<file path="src/rtl/ft245_bus_bridge_if.sv">
// CPU-side and FIFO-side signal bundle for ft245_bus_bridge.
// master: the 68000 glue plus the FIFO pins; slave: the bridge itself.
interface ft245_bus_bridge_if;
    logic       sel_data;
    logic       sel_stat;
    logic       _as;
    logic       _ds;
    logic       rw;
    logic [7:0] cpu_din;
    logic [7:0] cpu_dout;
    logic       cpu_doe;
    logic       _dtack;
    logic [7:0] ft_din;
    logic [7:0] ft_dout;
    logic       ft_doe;
    logic       _rd;
    logic       wr;
    logic       _rdf;
    logic       _txe;
    logic       _irq;

    modport master (
        output sel_data, sel_stat, _as, _ds, rw, cpu_din, ft_din, _rdf, _txe,
        input  cpu_dout, cpu_doe, _dtack, ft_dout, ft_doe, _rd, wr, _irq
    );

    modport slave (
        input  sel_data, sel_stat, _as, _ds, rw, cpu_din, ft_din, _rdf, _txe,
        output cpu_dout, cpu_doe, _dtack, ft_dout, ft_doe, _rd, wr, _irq
    );
endinterface

</file>
<file path="src/rtl/ft245_bus_bridge.sv">
// Timing bridge between the 68000 decode glue and an FT245-style USB FIFO.
// Generates _rd / wr strobes of programmed width, latches receive data and
// holds off _dtack until the FIFO transfer has completed or timed out.
// Optional feature macro FT_IRQ_EN: adds the rx interrupt enable bit (rx_ie)
// written via the status address and drives _irq from it.
module ft245_bus_bridge #(
    parameter int unsigned RD_PULSE = 4,
    parameter int unsigned WR_SETUP = 1,
    parameter int unsigned WR_PULSE = 4,
    parameter int unsigned RECOV    = 2,
    parameter int unsigned TIMEOUT  = 255
) (
    input logic               clk,
    input logic               _reset,
    ft245_bus_bridge_if.slave bus
);

    localparam logic [7:0] RD_LAST  = 8'(RD_PULSE - 1);
    localparam logic [7:0] WS_LAST  = 8'(WR_SETUP - 1);
    localparam logic [7:0] WP_LAST  = 8'(WR_PULSE - 1);
    localparam logic [7:0] RC_LAST  = 8'(RECOV - 1);
    localparam logic [7:0] TMO_LAST = 8'(TIMEOUT - 1);

    typedef enum logic [2:0] {
        IDLE, RD_WAIT, RD_STB, WR_WAIT, WR_SET, WR_STB, ACK, RECOVER
    } state_t;

    state_t     state_q, state_d;
    logic [7:0] cnt_q, cnt_d;
    logic       strobe_q, strobe_d;
    logic       abort_q, abort_d;
    logic       to_sticky_q, to_sticky_d;
    logic [7:0] cpu_dout_q, cpu_dout_d;
    logic [7:0] ft_dout_q, ft_dout_d;
    logic       cpu_doe_q, cpu_doe_d;
    logic       dtack_n_q, dtack_n_d;
    logic       rd_n_q, rd_n_d;
    logic       wr_q, wr_d;
    logic       ft_doe_q, ft_doe_d;
    logic       cyc_q, pend_q, pend_d;
    logic       rdf_meta_q, rdf_s_q, txe_meta_q, txe_s_q;
    logic       cyc, go, rx_ie_bit;

`ifdef FT_IRQ_EN
    logic rx_ie_q, rx_ie_d;
    logic irq_n_q, irq_n_d;
    assign rx_ie_bit = rx_ie_q;
`else
    assign rx_ie_bit = 1'b0;
`endif

    // A bus cycle is a qualified select with both strobes low. A rising edge
    // that lands while the FSM is still busy (e.g. RECOVER) is remembered in
    // pend_q so it is served once IDLE is reached, still only once per cycle.
    assign cyc = ~bus._as & ~bus._ds & (bus.sel_data | bus.sel_stat);
    assign go  = cyc & (~cyc_q | pend_q);

    // Next-state, datapath and output decode; outputs derive from state_d so
    // they register in step with the state.
    always_comb begin
        state_d     = state_q;
        cnt_d       = cnt_q;
        strobe_d    = strobe_q;
        abort_d     = abort_q;
        to_sticky_d = to_sticky_q;
        cpu_dout_d  = cpu_dout_q;
        ft_dout_d   = ft_dout_q;
        pend_d      = cyc & (pend_q | ~cyc_q) & (state_q != IDLE);
`ifdef FT_IRQ_EN
        rx_ie_d     = rx_ie_q;
`endif

        case (state_q)
            IDLE: begin
                strobe_d = 1'b0;
                abort_d  = 1'b0;
                cnt_d    = '0;
                if (go) begin
                    if (bus.sel_stat) begin
                        if (bus.rw) begin
                            cpu_dout_d  = {4'b0, rx_ie_bit, to_sticky_q, ~txe_s_q, ~rdf_s_q};
                            to_sticky_d = 1'b0;
                        end else begin
`ifdef FT_IRQ_EN
                            rx_ie_d = bus.cpu_din[0];
`endif
                        end
                        state_d = ACK;
                    end else if (bus.rw) begin
                        state_d = RD_WAIT;
                    end else begin
                        ft_dout_d = bus.cpu_din;
                        state_d   = WR_WAIT;
                    end
                end
            end
            RD_WAIT: begin
                if (bus._as) begin
                    state_d = IDLE;
                end else if (!rdf_s_q) begin
                    state_d = RD_STB;
                    cnt_d   = '0;
                end else if (cnt_q == TMO_LAST) begin
                    cpu_dout_d  = 8'hFF;
                    to_sticky_d = 1'b1;
                    state_d     = ACK;
                end else begin
                    cnt_d = cnt_q + 8'd1;
                end
            end
            RD_STB: begin
                strobe_d = 1'b1;
                abort_d  = abort_q | bus._as;
                if (cnt_q == RD_LAST) begin
                    cpu_dout_d = bus.ft_din;
                    cnt_d      = '0;
                    state_d    = (abort_q | bus._as) ? RECOVER : ACK;
                end else begin
                    cnt_d = cnt_q + 8'd1;
                end
            end
            WR_WAIT: begin
                if (bus._as) begin
                    state_d = IDLE;
                end else if (!txe_s_q) begin
                    state_d = WR_SET;
                    cnt_d   = '0;
                end else if (cnt_q == TMO_LAST) begin
                    to_sticky_d = 1'b1;
                    state_d     = ACK;
                end else begin
                    cnt_d = cnt_q + 8'd1;
                end
            end
            WR_SET: begin
                strobe_d = 1'b1;
                abort_d  = abort_q | bus._as;
                if (cnt_q == WS_LAST) begin
                    state_d = WR_STB;
                    cnt_d   = '0;
                end else begin
                    cnt_d = cnt_q + 8'd1;
                end
            end
            WR_STB: begin
                strobe_d = 1'b1;
                abort_d  = abort_q | bus._as;
                if (cnt_q == WP_LAST) begin
                    cnt_d   = '0;
                    state_d = (abort_q | bus._as) ? RECOVER : ACK;
                end else begin
                    cnt_d = cnt_q + 8'd1;
                end
            end
            ACK: begin
                if (bus._as) begin
                    cnt_d   = '0;
                    state_d = strobe_q ? RECOVER : IDLE;
                end
            end
            RECOVER: begin
                if (cnt_q == RC_LAST) begin
                    state_d = IDLE;
                end else begin
                    cnt_d = cnt_q + 8'd1;
                end
            end
            default: state_d = IDLE;
        endcase

        dtack_n_d = (state_d != ACK);
        cpu_doe_d = (state_d == ACK) & bus.rw;
        rd_n_d    = (state_d != RD_STB);
        wr_d      = (state_d == WR_STB);
        // ft_doe covers setup and pulse, plus the one cycle after wr falls.
        ft_doe_d  = (state_d == WR_SET) | (state_d == WR_STB) | (state_q == WR_STB);
`ifdef FT_IRQ_EN
        irq_n_d   = ~(rx_ie_q & ~rdf_s_q);
`endif
    end

    // Single state/output register; reset cuts any strobe immediately.
    always_ff @(posedge clk or negedge _reset) begin
        if (!_reset) begin
            state_q     <= IDLE;
            cnt_q       <= '0;
            strobe_q    <= 1'b0;
            abort_q     <= 1'b0;
            to_sticky_q <= 1'b0;
            cpu_dout_q  <= '0;
            ft_dout_q   <= '0;
            cpu_doe_q   <= 1'b0;
            dtack_n_q   <= 1'b1;
            rd_n_q      <= 1'b1;
            wr_q        <= 1'b0;
            ft_doe_q    <= 1'b0;
            cyc_q       <= 1'b0;
            pend_q      <= 1'b0;
            rdf_meta_q  <= 1'b1;
            rdf_s_q     <= 1'b1;
            txe_meta_q  <= 1'b1;
            txe_s_q     <= 1'b1;
        end else begin
            state_q     <= state_d;
            cnt_q       <= cnt_d;
            strobe_q    <= strobe_d;
            abort_q     <= abort_d;
            to_sticky_q <= to_sticky_d;
            cpu_dout_q  <= cpu_dout_d;
            ft_dout_q   <= ft_dout_d;
            cpu_doe_q   <= cpu_doe_d;
            dtack_n_q   <= dtack_n_d;
            rd_n_q      <= rd_n_d;
            wr_q        <= wr_d;
            ft_doe_q    <= ft_doe_d;
            cyc_q       <= cyc;
            pend_q      <= pend_d;
            rdf_meta_q  <= bus._rdf;
            rdf_s_q     <= rdf_meta_q;
            txe_meta_q  <= bus._txe;
            txe_s_q     <= txe_meta_q;
        end
    end

`ifdef FT_IRQ_EN
    // Interrupt enable bit and registered active-low rx interrupt.
    always_ff @(posedge clk or negedge _reset) begin
        if (!_reset) begin
            rx_ie_q <= 1'b0;
            irq_n_q <= 1'b1;
        end else begin
            rx_ie_q <= rx_ie_d;
            irq_n_q <= irq_n_d;
        end
    end
    assign bus._irq = irq_n_q;
`else
    assign bus._irq = 1'b1;
`endif

    assign bus.cpu_dout = cpu_dout_q;
    assign bus.cpu_doe  = cpu_doe_q;
    assign bus._dtack   = dtack_n_q;
    assign bus.ft_dout  = ft_dout_q;
    assign bus.ft_doe   = ft_doe_q;
    assign bus._rd      = rd_n_q;
    assign bus.wr       = wr_q;

endmodule
</file>
<file path="src/flat_wrapper.sv">
// flat-port wrapper written by rule: the top's interface ports become plain ports
module ft245_bus_bridge_flat 
#(
    parameter int unsigned RD_PULSE = 4,
    parameter int unsigned WR_SETUP = 1,
    parameter int unsigned WR_PULSE = 4,
    parameter int unsigned RECOV    = 2,
    parameter int unsigned TIMEOUT  = 255
)
  (clk, _reset, bus_sel_data, bus_sel_stat, bus__as, bus__ds, bus_rw, bus_cpu_din, bus_ft_din, bus__rdf, bus__txe, bus_cpu_dout, bus_cpu_doe, bus__dtack, bus_ft_dout, bus_ft_doe, bus__rd, bus_wr, bus__irq);
  ft245_bus_bridge_if bus_i ();
  input logic clk;
  input logic _reset;
  input wire logic [$bits(bus_i.sel_data)-1:0] bus_sel_data;
  input wire logic [$bits(bus_i.sel_stat)-1:0] bus_sel_stat;
  input wire logic [$bits(bus_i._as)-1:0] bus__as;
  input wire logic [$bits(bus_i._ds)-1:0] bus__ds;
  input wire logic [$bits(bus_i.rw)-1:0] bus_rw;
  input wire logic [$bits(bus_i.cpu_din)-1:0] bus_cpu_din;
  input wire logic [$bits(bus_i.ft_din)-1:0] bus_ft_din;
  input wire logic [$bits(bus_i._rdf)-1:0] bus__rdf;
  input wire logic [$bits(bus_i._txe)-1:0] bus__txe;
  output wire logic [$bits(bus_i.cpu_dout)-1:0] bus_cpu_dout;
  output wire logic [$bits(bus_i.cpu_doe)-1:0] bus_cpu_doe;
  output wire logic [$bits(bus_i._dtack)-1:0] bus__dtack;
  output wire logic [$bits(bus_i.ft_dout)-1:0] bus_ft_dout;
  output wire logic [$bits(bus_i.ft_doe)-1:0] bus_ft_doe;
  output wire logic [$bits(bus_i._rd)-1:0] bus__rd;
  output wire logic [$bits(bus_i.wr)-1:0] bus_wr;
  output wire logic [$bits(bus_i._irq)-1:0] bus__irq;
  assign bus_i.sel_data = bus_sel_data;
  assign bus_i.sel_stat = bus_sel_stat;
  assign bus_i._as = bus__as;
  assign bus_i._ds = bus__ds;
  assign bus_i.rw = bus_rw;
  assign bus_i.cpu_din = bus_cpu_din;
  assign bus_i.ft_din = bus_ft_din;
  assign bus_i._rdf = bus__rdf;
  assign bus_i._txe = bus__txe;
  assign bus_cpu_dout = bus_i.cpu_dout;
  assign bus_cpu_doe = bus_i.cpu_doe;
  assign bus__dtack = bus_i._dtack;
  assign bus_ft_dout = bus_i.ft_dout;
  assign bus_ft_doe = bus_i.ft_doe;
  assign bus__rd = bus_i._rd;
  assign bus_wr = bus_i.wr;
  assign bus__irq = bus_i._irq;
  ft245_bus_bridge #(.RD_PULSE(RD_PULSE), .WR_SETUP(WR_SETUP), .WR_PULSE(WR_PULSE), .RECOV(RECOV), .TIMEOUT(TIMEOUT)) u_core (.clk(clk), ._reset(_reset), .bus(bus_i));
endmodule
</file>
<file path="config.mk">
export PLATFORM = ihp-sg13g2
export DESIGN_NAME = ft245_bus_bridge_flat
export DESIGN_NICKNAME = d
export VERILOG_FILES = /design/src/rtl/ft245_bus_bridge_if.sv /design/src/rtl/ft245_bus_bridge.sv /design/src/flat_wrapper.sv
export SDC_FILE = /design/constraint.sdc
export NUM_CORES = 1
export LEC_CHECK = 0
export ABC_AREA = 1
export ABC_CLOCK_PERIOD_IN_PS = 1100
export BUFFER_PORTS_ARGS = -buffer_cell sg13g2_buf_1
export CORE_ASPECT_RATIO = 1.25
export CORE_MARGIN = 20
export CORE_UTILIZATION = 40
export DETAILED_ROUTE_END_ITERATION = 8
export HOLD_SLACK_MARGIN = 0.12
export PLACE_DENSITY = 0.66
export SYNTH_ARGS = -nofsm -noshare
export SYNTH_HDL_FRONTEND = slang
export SYNTH_SLANG_ARGS = --single-unit
</file>
<file path="constraint.sdc">
create_clock -name clk -period 1.1 [get_ports clk]
set_input_delay 0.11 -clock clk [delete_from_list [all_inputs] [get_ports clk]]
set_output_delay 0.11 -clock clk [all_outputs]
set_load 0.03 [all_outputs]
</file>
==> results of run 1 <==
## kinds of logic after synthesis
| family | count (synthesis) | synth area share (%) |
|---|---|---|
| XOR/XNOR | 1 | 0.3763 |
| AND/OR/NAND/NOR | 129 | 27.33 |
| other | 1 | 0.1881 |
| flip-flops | 41 | 52.07 |
| buffers and inverters | 42 | 7.385 |
| multiplexers | 8 | 3.763 |
| AO/OA/AOI/OAI | 36 | 8.890 |
## state kept, by name (all words and copies together), names as in the netlist
name and cells:
u_core.bus.cpu_dout 8, u_core.bus.ft_dout 8, u_core.cnt_q 8, u_core.state_q 3
u_core.abort_q 1, u_core.bus._dtack 1, u_core.bus._rd 1, u_core.bus.cpu_doe 1
u_core.bus.ft_doe 1, u_core.bus.wr 1, u_core.cyc_q 1, u_core.pend_q 1
u_core.rdf_meta_q 1, u_core.rdf_s_q 1, u_core.strobe_q 1, u_core.to_sticky_q 1
u_core.txe_meta_q 1, u_core.txe_s_q 1
## worst paths after layout
| kind | end | from | slack [ps] |
|---|---|---|---|
| setup reg to reg | u_core.cnt_q[6] | u_core.state_q[2] | -160 |
| hold reg to reg | u_core.txe_s_q | u_core.txe_meta_q | 200 |
| min in group asynchronous | u_core.state_q[1] | _reset | 210 |
| setup / recovery | u_core.cnt_q[6] | u_core.state_q[2] | -160 |
| hold / removal | u_core.bus.cpu_dout[4] | bus_ft_din[4] | 150 |
| max in group asynchronous | u_core.bus.cpu_dout[4] | _reset | 580 |
## report_power, final
| part | switching [mW] | internal [mW] | total [mW] |
|---|---|---|---|
| clock network | 0.361 | 0.320 | 0.681 |
| logic | 1.55 | 1.18 | 2.73 |
| registers | 0.172 | 2.67 | 2.85 |
| total | 2.08 | 4.17 | 6.26 |
## worst max-delay path: cells and delay by family (launching register included)
kind                   cells  cell delay [ps]
AO/OA/AOI/OAI              1               80
buffers and inverters      4              380
flip-flops                 1              220
AND/OR/NAND/NOR            5              460
## cell type report
class	count	share of cell area (%)
Clock inverter	7	0.6602
Sequential cell	41	35.11
Inverter	36	3.835
Multi-Input combinational cell	174	30.49
Timing Repair Buffer	182	27.51
Clock buffer	9	2.263
Tie cell	1	0.1257
## layout by cell type, fill, tap and decap left out, drive strengths merged
cell type / n
a21oi: 12
nor3: 15
nand3: 13
dfrbpq: 41
nor2b: 7
a221oi: 3
tiehi: 1
nand2: 48
inv: 43
dlygate4sd3: 15
nand2b: 7
buf: 176
nand4: 1
and2: 1
o21ai: 21
mux2: 8
nor2: 37
xnor2: 1
## stage by stage
step                util (%)  setup slack, ps  hold WS, ps
detailed placement     51.86           -122.4        186.2
finish                 62.42           -155.9        145.4
CTS                    59.91           -52.53        127.2
floorplan                  -            34.59        160.8
global placement       51.86           -112.9        184.7
global route           62.42           -225.3        130.7
## layer usage
metal | track usage (%) | vias up
Metal1 | - | 1238
Metal2 | 18.10 | 985
Metal3 | 8.417 | 59
Metal4 | 0.3227 | 4
Metal5 | 0 | -
## what timing repair did
item | CTS | global route
endpoints found under the setup margin | 30 | 30
resized for setup | 42 | 30
hold buffers | 15 | 0
setup buffers | 27 | 14
pin swaps | 14 | 16
endpoints found under the hold margin | 15 | 0
cloned | 0 | 0
==> parameters.txt, run 1 <==
Parameter                              Value

Status
  Outcome    complete, but fails checks
  Violations in the final reports    negative setup slack

Yosys
  Cell types with the largest area share after synthesis    sg13g2_dfrbpq_1 52%, sg13g2_nand2_1 8.8%, sg13g2_nor2_1 5.6%
  Count of different cell masters after synthesis    24
  Library cell with the largest summed area after synthesis    sg13g2_dfrbpq_1
  Combined area of all synthesized cells    3857 µm²
  Mean post-synth cell area    14.95 µm²
  Most frequent cell after synthesis    sg13g2_nand2_1
  Net count of the mapped netlist    283
  Syn. warnings    1
  Share of the synthesized area in the top cell type    52.07%
  Part of the Yosys area used for sequential elements    52.07%
  Most used standard cells in the synthesized netlist    47 x sg13g2_nand2_1, 41 x sg13g2_dfrbpq_1, 33 x sg13g2_inv_1, 30 x sg13g2_nor2_1, 21 x sg13g2_o21ai_1
  Number of instances in the synthesized netlist    258
  Synth Register Bits    41
  Predominant post-synthesis flop cell    sg13g2_dfrbpq_1

Placed design
  Number of port buffers    45
  Placed instance count    381
  Cell area reported after detailed placement    4795 µm²
  Placer Congestion    0.5101
  Sum of net half-perimeters after detailed placement    6301 µm

Cells and area
  Reg area    2027 µm²
  Total inserted antenna cells    0
  Final design instance area without fill    5772 µm²
  Layout overhead on the synthesized area    49.62%
  Final layout net count    470
  Fill count    506
  Number of non-filler instances in the completed layout    450
  Area used by multi-input combinational logic    1760 µm²
  Proportion of layout cells with a drive suffix above 1    22.22%

Drt
  Number of vias per cell    5.080
  Number of nets still failing antenna checks after routing    0
  Top routing layer in use    Metal5
  Number of design-rule violations left by the first detailed-router iteration    135
  Total Routed Length    9061 µm
  Wire length on Metal3    3371 µm
  Average wire per cell in the routed design    20.14 µm
  Routed vias    2286
  Routed Metal2 length    5202 µm
  Metal4 Routed Length    480 µm
  DRT Pass-1 Iters    4
  Number of DRC violations after detailed routing    0

Worst setup path
  Crit-path max FO    4
  Cell-by-cell trace of the critical path    buf_4, nor2_2, buf_1, a21oi_1, nor2b_2, nand2_2, buf_8, nor3_2, buf_2, nor3_2
  Data arrival time of the worst path    1370 ps
  Data required time at the worst endpoint    1220 ps
  CP max stage delay    220 ps
  Worst Setup End Kind    flip-flop
  Worst-case reg-to-reg path depth    10
  Cell with the largest stage delay on the worst path    sg13g2_dfrbpq_2
  Category of the critical setup timing path    flip-flop to flip-flop
  Kind of start point of the critical path    flip-flop
  Most used cell along the critical path    sg13g2_nor3_2

Floorplan
  Floorplan die area    19150 µm²
  Initial core utilization    41.72%
  IO Count    47
  Horiz. Die Dim    127.8 µm
  TAP cells    0
  Die H    149.8 µm
  Number of rows in the core area    28
  Core outline area    9246 µm²

Global routing
  Wire length of the first global-routing pass    13550 µm
  Maximum number of pins on one net before global-route repair    9
  Antenna violations before repair    0
  Global routing usage summed across all routing layers    6.397%
  Number of global-route vias before repair    2222
  Grt ovf    0

STA
  Number of max-fanout violations in the final report    0
  Worst-Margin Slew    233.4 ps
  Largest clock skew in the final design    10.67 ps
  Final-report max-slew violation count    0
  Hold Fails Final Rpt    0
  Slew HR    90.69%
  Min setup slack post-route    -155.9 ps
  Final number of setup-violating endpoints    22
  Post-layout min period    1256 ps
  F_max    796.2 MHz
  Portion of the clock cycle consumed by the worst path in the final layout    114.2%
  Setup repair after global routing missed its margin    true
  Final-layout setup total negative slack    -1380 ps

CTS
  Max Root-Sink Buffers    2
  CTS clk-pin slew, worst paths    50 ps
  Insertion delay of the later-clocked pin in the worst-skew pair    230 ps
  Clock tree from TritonCTS    done
  Clock Sink Count    41
  # H-tree levels    3
  Num CTS Buffers    9
  CTS root buf    sg13g2_buf_4

Min path
  Hold depth    3
  Min-Delay Path Class    input port to flip-flop

Job
  Max-cap violations    0

Power and ir drop
  Power density normalized to cell area    1084 nW/µm²
  Total power consumption of the routed design    6.256 mW
  Leakage power summed over all cells    251.4 nW
  Maximum ir drop on the vdd rail    15.31 mV
Power figures use the tool's default switching activity.
==> run 2, diff against run 1 <==
--- a/config.mk
+++ b/config.mk
@@ -5,7 +5,6 @@
 export SDC_FILE = /design/constraint.sdc
 export NUM_CORES = 1
 export LEC_CHECK = 0
-export ABC_AREA = 1
 export ABC_CLOCK_PERIOD_IN_PS = 1100
 export BUFFER_PORTS_ARGS = -buffer_cell sg13g2_buf_1
 export CORE_ASPECT_RATIO = 1.25
==> parameters.txt, run 2 <==
Parameter                              Value

STA
  Hold Fails Final Rpt    0 (unchanged)
  Slew HR    91.41% (+0.72 points)
  Setup repair after global routing missed its margin    true
  Portion of the clock cycle consumed by the worst path in the final layout    122.1% (+7.9 points)
  Final-report max-slew violation count    0 (unchanged)
  Number of max-fanout violations in the final report    0 (unchanged)
  Worst-Margin Slew    215.3 ps (-18.09 ps)
  F_max    744.5 MHz (-6.5%)
  Largest clock skew in the final design    5.449 ps (-5.219 ps)
  Final number of setup-violating endpoints    29 (+32%)
  Post-layout min period    1343 ps (+87.32 ps)
  Min setup slack post-route    -243.2 ps (-87.32 ps)

Placed design
  Cell area reported after detailed placement    4901 µm² (+2.2%)
  Number of port buffers    45 (unchanged)
  Placer Congestion    0.4782 (-6.3%)
  Sum of net half-perimeters after detailed placement    6714 µm (+6.6%)

Worst setup path
  Cell with the largest stage delay on the worst path    sg13g2_or4_2
  Kind of start point of the critical path    flip-flop
  Category of the critical setup timing path    flip-flop to flip-flop
  Data arrival time of the worst path    1440 ps (+70 ps)
  Data required time at the worst endpoint    1190 ps (-30 ps)
  Worst Setup End Kind    flip-flop
  Crit-path max FO    5 (+1)
  CP max stage delay    280 ps (+60 ps)
  Cell-by-cell trace of the critical path    or4_2, or3_1, buf_1, nand2_1, a21oi_1, or4_1, nor4_1

Status
  Violations in the final reports    negative setup slack
  Outcome    complete, but fails checks

Drt
  Number of nets still failing antenna checks after routing    0 (unchanged)
  Average wire per cell in the routed design    22.08 µm (+9.7%)
  Wire length on Metal3    3493 µm (+3.6%)
  DRT Pass-1 Iters    4 (unchanged)
  Number of vias per cell    5.485 (+8.0%)
  Metal4 Routed Length    463 µm (-3.5%)
  Number of DRC violations after detailed routing    0 (unchanged)
  Number of design-rule violations left by the first detailed-router iteration    117 (-13%)
  Routed vias    2216 (-3.1%)
  Total Routed Length    8921 µm (-1.5%)
  Routed Metal2 length    4964 µm (-4.6%)

Global routing
  Number of global-route vias before repair    2158 (-2.9%)
  Global routing usage summed across all routing layers    6.248% (-0.15 points)
  Antenna violations before repair    0 (unchanged)
  Maximum number of pins on one net before global-route repair    9 (unchanged)
  Grt ovf    0 (unchanged)
  Wire length of the first global-routing pass    13590 µm (+0.27%)

CTS
  Num CTS Buffers    9 (unchanged)
  Insertion delay of the later-clocked pin in the worst-skew pair    240 ps (about the same)
  CTS root buf    sg13g2_buf_4
  Clock tree from TritonCTS    done
  # H-tree levels    3 (unchanged)
  Max Root-Sink Buffers    2 (unchanged)
  Clock Sink Count    41 (unchanged)
  CTS clk-pin slew, worst paths    40 ps (about the same)

Floorplan
  Horiz. Die Dim    129.3 µm (+1.2%)
  IO Count    47 (unchanged)
  Floorplan die area    19610 µm² (+2.4%)
  Initial core utilization    42.43% (+0.71 points)
  TAP cells    0 (unchanged)
  Die H    151.6 µm (+1.2%)
  Core outline area    9399 µm² (+1.6%)
  Number of rows in the core area    28 (unchanged)

Power and ir drop
  Register share of total power    47.1% (+1.6 points)
  Total power consumption of the routed design    6.095 mW (-2.6%)
  Portion of total power attributed to combinational logic    42.0% (-1.6 points)
  Power density normalized to cell area    1089 nW/µm² (+0.43%)
  Leakage power summed over all cells    272.3 nW (+8.3%)
  Int Power    4.191 mW (+0.41%)
  Power spent charging and discharging nets    1.904 mW (-8.5%)
  Clock power frac    10.9% (about the same)
  Maximum ir drop on the vdd rail    8.836 mV (-42%)
  Sw Share    31.24% (-2.0 points)

Yosys
  Library cell with the largest summed area after synthesis    sg13g2_dfrbpq_1
  Net count of the mapped netlist    261 (-7.8%)
  Share of the synthesized area in the top cell type    50.37% (-1.7 points)
  Most used standard cells in the synthesized netlist    41 x sg13g2_dfrbpq_1, 26 x sg13g2_nor2_1, 22 x sg13g2_a21oi_1, 17 x sg13g2_mux2_1, 17 x sg13g2_nand2_1
  Syn. warnings    1 (unchanged)
  Cell types with the largest area share after synthesis    sg13g2_dfrbpq_1 50%, sg13g2_mux2_1 7.7%, sg13g2_a21oi_1 5.0%
  Predominant post-synthesis flop cell    sg13g2_dfrbpq_1
  Mean post-synth cell area    16.90 µm² (+13%)
  Count of different cell masters after synthesis    33 (+38%)
  Part of the Yosys area used for sequential elements    50.37% (-1.7 points)
  Synth Register Bits    41 (unchanged)
  Most frequent cell after synthesis    sg13g2_dfrbpq_1
  Combined area of all synthesized cells    3988 µm² (+3.4%)
  Number of instances in the synthesized netlist    236 (-8.5%)

Cells and area
  Most frequent cells in the layout    130 x sg13g2_buf_1, 35 x sg13g2_dfrbpq_1, 22 x sg13g2_nor2_1, 19 x sg13g2_a21oi_1, 18 x sg13g2_inv_1
  Layout overhead on the synthesized area    40.40%
  Final design instance area without fill    5599 µm² (-3.0%)
  Total inserted antenna cells    0 (unchanged)
  Proportion of layout cells with a drive suffix above 1    14.85% (-7.4 points)
  Fill count    496 (-2.0%)
  Final layout net count    424 (-9.8%)
  Reg area    2019 µm² (-0.36%)
  Area used by multi-input combinational logic    1876 µm² (+6.6%)
  Leading cell type in the layout, fill and taps excluded    sg13g2_buf_1

Min path
  Min-Delay Path Class    input port to flip-flop

Job
  Max-cap violations    0 (unchanged)
run 2: changes by cell type in the layout (fill, tap and decap cells not counted), moves of 12 or more:
cell,previous run,this run
sg13g2_buf_1,147,130
sg13g2_nand2_2,16,1
sg13g2_nand2_1,32,16
sg13g2_inv_1,35,18
sg13g2_o21ai_1,21,9
sg13g2_nor2_2,18,4
sg13g2_a21oi_1,7,19
run 2: worst paths after layout:
check	slack [ps]	cells past startpoint	start	end
setup / recovery	-240	7	u_core.cnt_q[5]	u_core.bus.cpu_doe
hold / removal	160	4	bus_ft_din[4]	u_core.bus.cpu_dout[4]
setup reg to reg	-240	7	u_core.cnt_q[5]	u_core.bus.cpu_doe
hold reg to reg	190	0	u_core.rdf_meta_q	u_core.rdf_s_q
max in group asynchronous	610	2	_reset	u_core.bus._rd
min in group asynchronous	220	1	_reset	u_core.cnt_q[1]
run 2: kinds of logic after synthesis:
group                  after synthesis  share of synthesized area (%)
AND/OR/NAND/NOR                    105                          24.16
AO/OA/AOI/OAI                       41                          10.19
flip-flops                          41                          50.37
buffers and inverters               24                          4.823
multiplexers                        17                          7.735
XOR/XNOR                             7                          2.548
other                                1                         0.1820
run 2: power groups by stage:
stage	logic (mW)	registers [mW]	clock network (mW)
2_1_floorplan	1.21	3.10	0
3_3_place_gp	2.19	2.86	0
3_5_place_dp	2.23	2.88	0
4_1_cts	2.34	2.86	0.690
5_1_grt	2.79	2.91	0.750
6_report	2.56	2.87	0.663
run 2: critical path: cells and delay by family (launching register included):
| family | cells | cell delay (ps) |
|---|---|---|
| buf+inv | 1 | 80 |
| simple gates | 5 | 870 |
| flops | 1 | 200 |
| compound gates | 1 | 60 |
run 2: routing by layer:
layer	global-route usage, %	share of wire [%]	vias up
Metal5	0	0	-
Metal4	0.02284	5.2	0
Metal3	8.709	39	73
Metal2	16.99	56	962
Metal1	-	-	1181
run 2: cell type report:
cell class	count	area share, %
repair buffers	162	25.83
tie cells	1	0.1296
inverters	14	1.458
clock buffers	9	2.333
clock inverters	7	0.6805
flip-flops and latches	41	36.07
multi-input cells	170	33.51
run 2: through the flow:
step / hold WS [ps] / setup slack (ps) / setup TNS [ps] / cells / utilization, %
3_5_place_dp: 184.8 / -182.4 / -3538 / 359 / 52.14
2_1_floorplan: 160.8 / -106.5 / -1259 / 236 / -
6_report: 157.1 / -243.2 / -3180 / 404 / 59.58
3_3_place_gp: 184.4 / -130.9 / -2900 / 359 / 52.14
4_1_cts: 150.0 / -188.0 / -2377 / 394 / 57.41
5_1_grt: 143.8 / -305.2 / -5208 / 404 / 59.58
run 2: repair_timing:
action                     CTS  global route
gates resized for setup     14            25
hold endpoints to repair    12             0
hold buffers                13             0
setup endpoints to repair   33            33
setup buffers                6            11
pin swaps                   12            12
==> run 3, diff against run 2 <==
--- a/config.mk
+++ b/config.mk
@@ -12,7 +12,7 @@
 export CORE_UTILIZATION = 40
 export DETAILED_ROUTE_END_ITERATION = 8
 export HOLD_SLACK_MARGIN = 0.12
-export PLACE_DENSITY = 0.66
+export PLACE_DENSITY = 0.73
 export SYNTH_ARGS = -nofsm -noshare
 export SYNTH_HDL_FRONTEND = slang
 export SYNTH_SLANG_ARGS = --single-unit
==> parameters.txt, run 3 (synthesis results as in run 2) <==
Parameter                              Value

Status
  Outcome    complete, but fails checks
  Violations in the final reports    negative setup slack

STA
  Final number of setup-violating endpoints    21 (-28%)
  Hold Fails Final Rpt    0 (unchanged)
  Post-layout min period    1298 ps (-44.92 ps)
  Min setup slack post-route    -198.3 ps (+44.91 ps)
  Slew HR    91.80% (+0.38 points)
  Number of max-fanout violations in the final report    0 (unchanged)
  Final-report max-slew violation count    0 (unchanged)
  Portion of the clock cycle consumed by the worst path in the final layout    118.0% (-4.1 points)
  F_max    770.2 MHz (+3.5%)
  Final-layout setup total negative slack    -3115 ps (+65.29 ps)
  Worst-Margin Slew    205.7 ps (-9.560 ps)
  Largest clock skew in the final design    4.773 ps (-0.6751 ps)
  Setup repair after global routing missed its margin    true

Worst setup path
  Cell-by-cell trace of the critical path    or4_2, or3_1, a221oi_1, and4_2, nand2_2, nor2b_1
  Kind of start point of the critical path    flip-flop
  Category of the critical setup timing path    flip-flop to flip-flop
  Worst-case reg-to-reg path depth    6 (-1)
  Cell with the largest stage delay on the worst path    sg13g2_or4_2
  Data required time at the worst endpoint    1210 ps (+20 ps)
  Number of stages on the worst setup path    6 (-1)
  Crit-path leading delay family    simple AND/OR/NAND/NOR gates
  Crit-path max FO    5 (unchanged)
  Total buffers and inverters traversed by the critical path    0 (-1)
  Worst Setup End Kind    flip-flop
  Data arrival time of the worst path    1400 ps (-40 ps)
  CP max stage delay    260 ps (-20 ps)

Drt
  Number of design-rule violations left by the first detailed-router iteration    74 (-37%)
  DRT Pass-1 Iters    4 (unchanged)
  Routed vias    2225 (+0.41%)
  Number of vias per cell    5.605 (+2.2%)
  Average wire per cell in the routed design    22.32 µm (+1.1%)
  Number of nets still failing antenna checks after routing    0 (unchanged)
  Number of DRC violations after detailed routing    0 (unchanged)
  Total Routed Length    8862 µm (-0.66%)

Cells and area
  Total inserted antenna cells    0 (unchanged)
  Proportion of layout cells with a drive suffix above 1    14.11% (-0.75 points)
  Final design instance area without fill    5499 µm² (-1.8%)
  Final core area utilization    58.51% (-1.1 points)
  Leading cell type in the layout, fill and taps excluded    sg13g2_buf_1
  Most frequent cells in the layout    122 x sg13g2_buf_1, 37 x sg13g2_dfrbpq_1, 23 x sg13g2_nor2_1, 19 x sg13g2_inv_1, 19 x sg13g2_a21oi_1
  Final layout net count    417 (-1.7%)
  Layout overhead on the synthesized area    37.90%

CTS
  Clock tree from TritonCTS    done
  CTS root buf    sg13g2_buf_4
  Insertion delay of the later-clocked pin in the worst-skew pair    230 ps (about the same)
  Max Root-Sink Buffers    2 (unchanged)
  # H-tree levels    3 (unchanged)
  Num CTS Buffers    9 (unchanged)
  CTS clk-pin slew, worst paths    40 ps (about the same)
  Clock Sink Count    41 (unchanged)

Power and ir drop
  Register share of total power    47.7% (+0.6 points)
  Portion of total power attributed to combinational logic    41.3% (-0.7 points)
  Clock power frac    11.0% (about the same)
  Power density normalized to cell area    1093 nW/µm² (+0.37%)
  Power spent charging and discharging nets    1.876 mW (-1.5%)
  Maximum ir drop on the vdd rail    12.54 mV (+42%)
  Total power consumption of the routed design    6.009 mW (-1.4%)
  Int Power    4.132 mW (-1.4%)
  Sw Share    31.23% (about the same)
  Leakage power summed over all cells    278.9 nW (+2.4%)

Floorplan
  Horiz. Die Dim    129.3 µm (unchanged)
  Initial core utilization    42.43% (unchanged)
  IO Count    47 (unchanged)
  Floorplan die area    19610 µm² (unchanged)
  Number of rows in the core area    28 (unchanged)
  Core outline area    9399 µm² (unchanged)
  TAP cells    0 (unchanged)
  Die H    151.6 µm (unchanged)

Global routing
  Global routing usage summed across all routing layers    6.114% (-0.13 points)
  Number of global-route vias before repair    2178 (+0.93%)
  Maximum number of pins on one net before global-route repair    9 (unchanged)
  Wire length of the first global-routing pass    13510 µm (-0.53%)
  Antenna violations before repair    0 (unchanged)
  Grt ovf    0 (unchanged)

Placed design
  Placer Congestion    0.4930 (+3.1%)
  Sum of net half-perimeters after detailed placement    6809 µm (+1.4%)
  Cell area reported after detailed placement    4886 µm² (-0.30%)
  Number of port buffers    45 (unchanged)
  Post-Place Setup Slack    -184.4 ps (-1.942 ps)

Min path
  Min-Delay Path Class    input port to flip-flop
  Hold depth    4 (unchanged)

Job
  Max-cap violations    0 (unchanged)
-- run 3: changes by cell type in the layout (fill, tap and decap cells not counted), moves of 2 or more --
cell | before | now
sg13g2_dfrbpq_1 | 35 | 37
sg13g2_buf_1 | 130 | 122
sg13g2_buf_2 | 9 | 12
sg13g2_dfrbpq_2 | 6 | 4
sg13g2_buf_8 | 7 | 5
-- run 3: worst register-to-register path, stage by stage (launching register included) --
cell and delay (ps):
sg13g2_dfrbpq_2 190, sg13g2_or4_2 260, sg13g2_or3_1 160, sg13g2_a221oi_1 190, sg13g2_and4_2 250, sg13g2_nand2_2 60, sg13g2_nor2b_1 60
-- run 3: path summary, 6_finish.rpt --
| kind | startpoint | to | slack [ps] |
|---|---|---|---|
| setup / recovery | u_core.cnt_q[5] | u_core.bus.wr | -200 |
| hold reg to reg | u_core.rdf_meta_q | u_core.rdf_s_q | 190 |
| max in group asynchronous | _reset | u_core.bus.wr | 650 |
| hold / removal | bus_ft_din[4] | u_core.bus.cpu_dout[4] | 160 |
| setup reg to reg | u_core.cnt_q[5] | u_core.bus.wr | -200 |
| min in group asynchronous | _reset | u_core.bus.cpu_dout[5] | 170 |
-- run 3: layer usage --
| layer | part of all wire [%] | vias up | wire (µm) | track usage, % |
|---|---|---|---|---|
| Metal4 | 6.6 | 2 | 581 | 0.4797 |
| Metal5 | 0.33 | - | 29 | 0 |
| Metal3 | 38 | 69 | 3375 | 8.559 |
| Metal1 | - | 1164 | - | - |
| Metal2 | 55 | 990 | 4876 | 16.13 |
-- run 3: metrics by stage --
stage,cells,hold slack (ps)
after floorplan,236,160.8
after global placement,354,184.9
after detailed placement,354,184.2
after CTS,390,147.6
after global routing,397,145.3
final,397,158.9
-- run 3: final cells by class --
class | instances | area [µm²]
Sequential cell | 41 | 2016
Clock inverter | 7 | 38.10
Tie cell | 1 | 7.258
Timing Repair Buffer | 155 | 1368
Multi-Input combinational cell | 170 | 1860
Clock buffer | 9 | 130.6
Inverter | 14 | 79.83
Fill cell | 499 | 3899
-- run 3: timing repair --
action | 4_1_cts | 5_1_grt
setup buffers | 7 | 7
hold buffers | 13 | 0
endpoints found under the hold margin | 12 | 0
pin swaps | 5 | 15
endpoints found under the setup margin | 33 | 33
gates resized for setup | 11 | 17
-- run 3: power groups by stage --
| stage | Clock (mW) | Sequential, mW | Combinational [mW] |
|---|---|---|---|
| after floorplan | 0 | 3.10 | 1.21 |
| after global placement | 0 | 2.86 | 2.18 |
| after detailed placement | 0 | 2.87 | 2.23 |
| after CTS | 0.681 | 2.86 | 2.35 |
| after global routing | 0.731 | 2.91 | 2.69 |
| final | 0.661 | 2.86 | 2.48 |
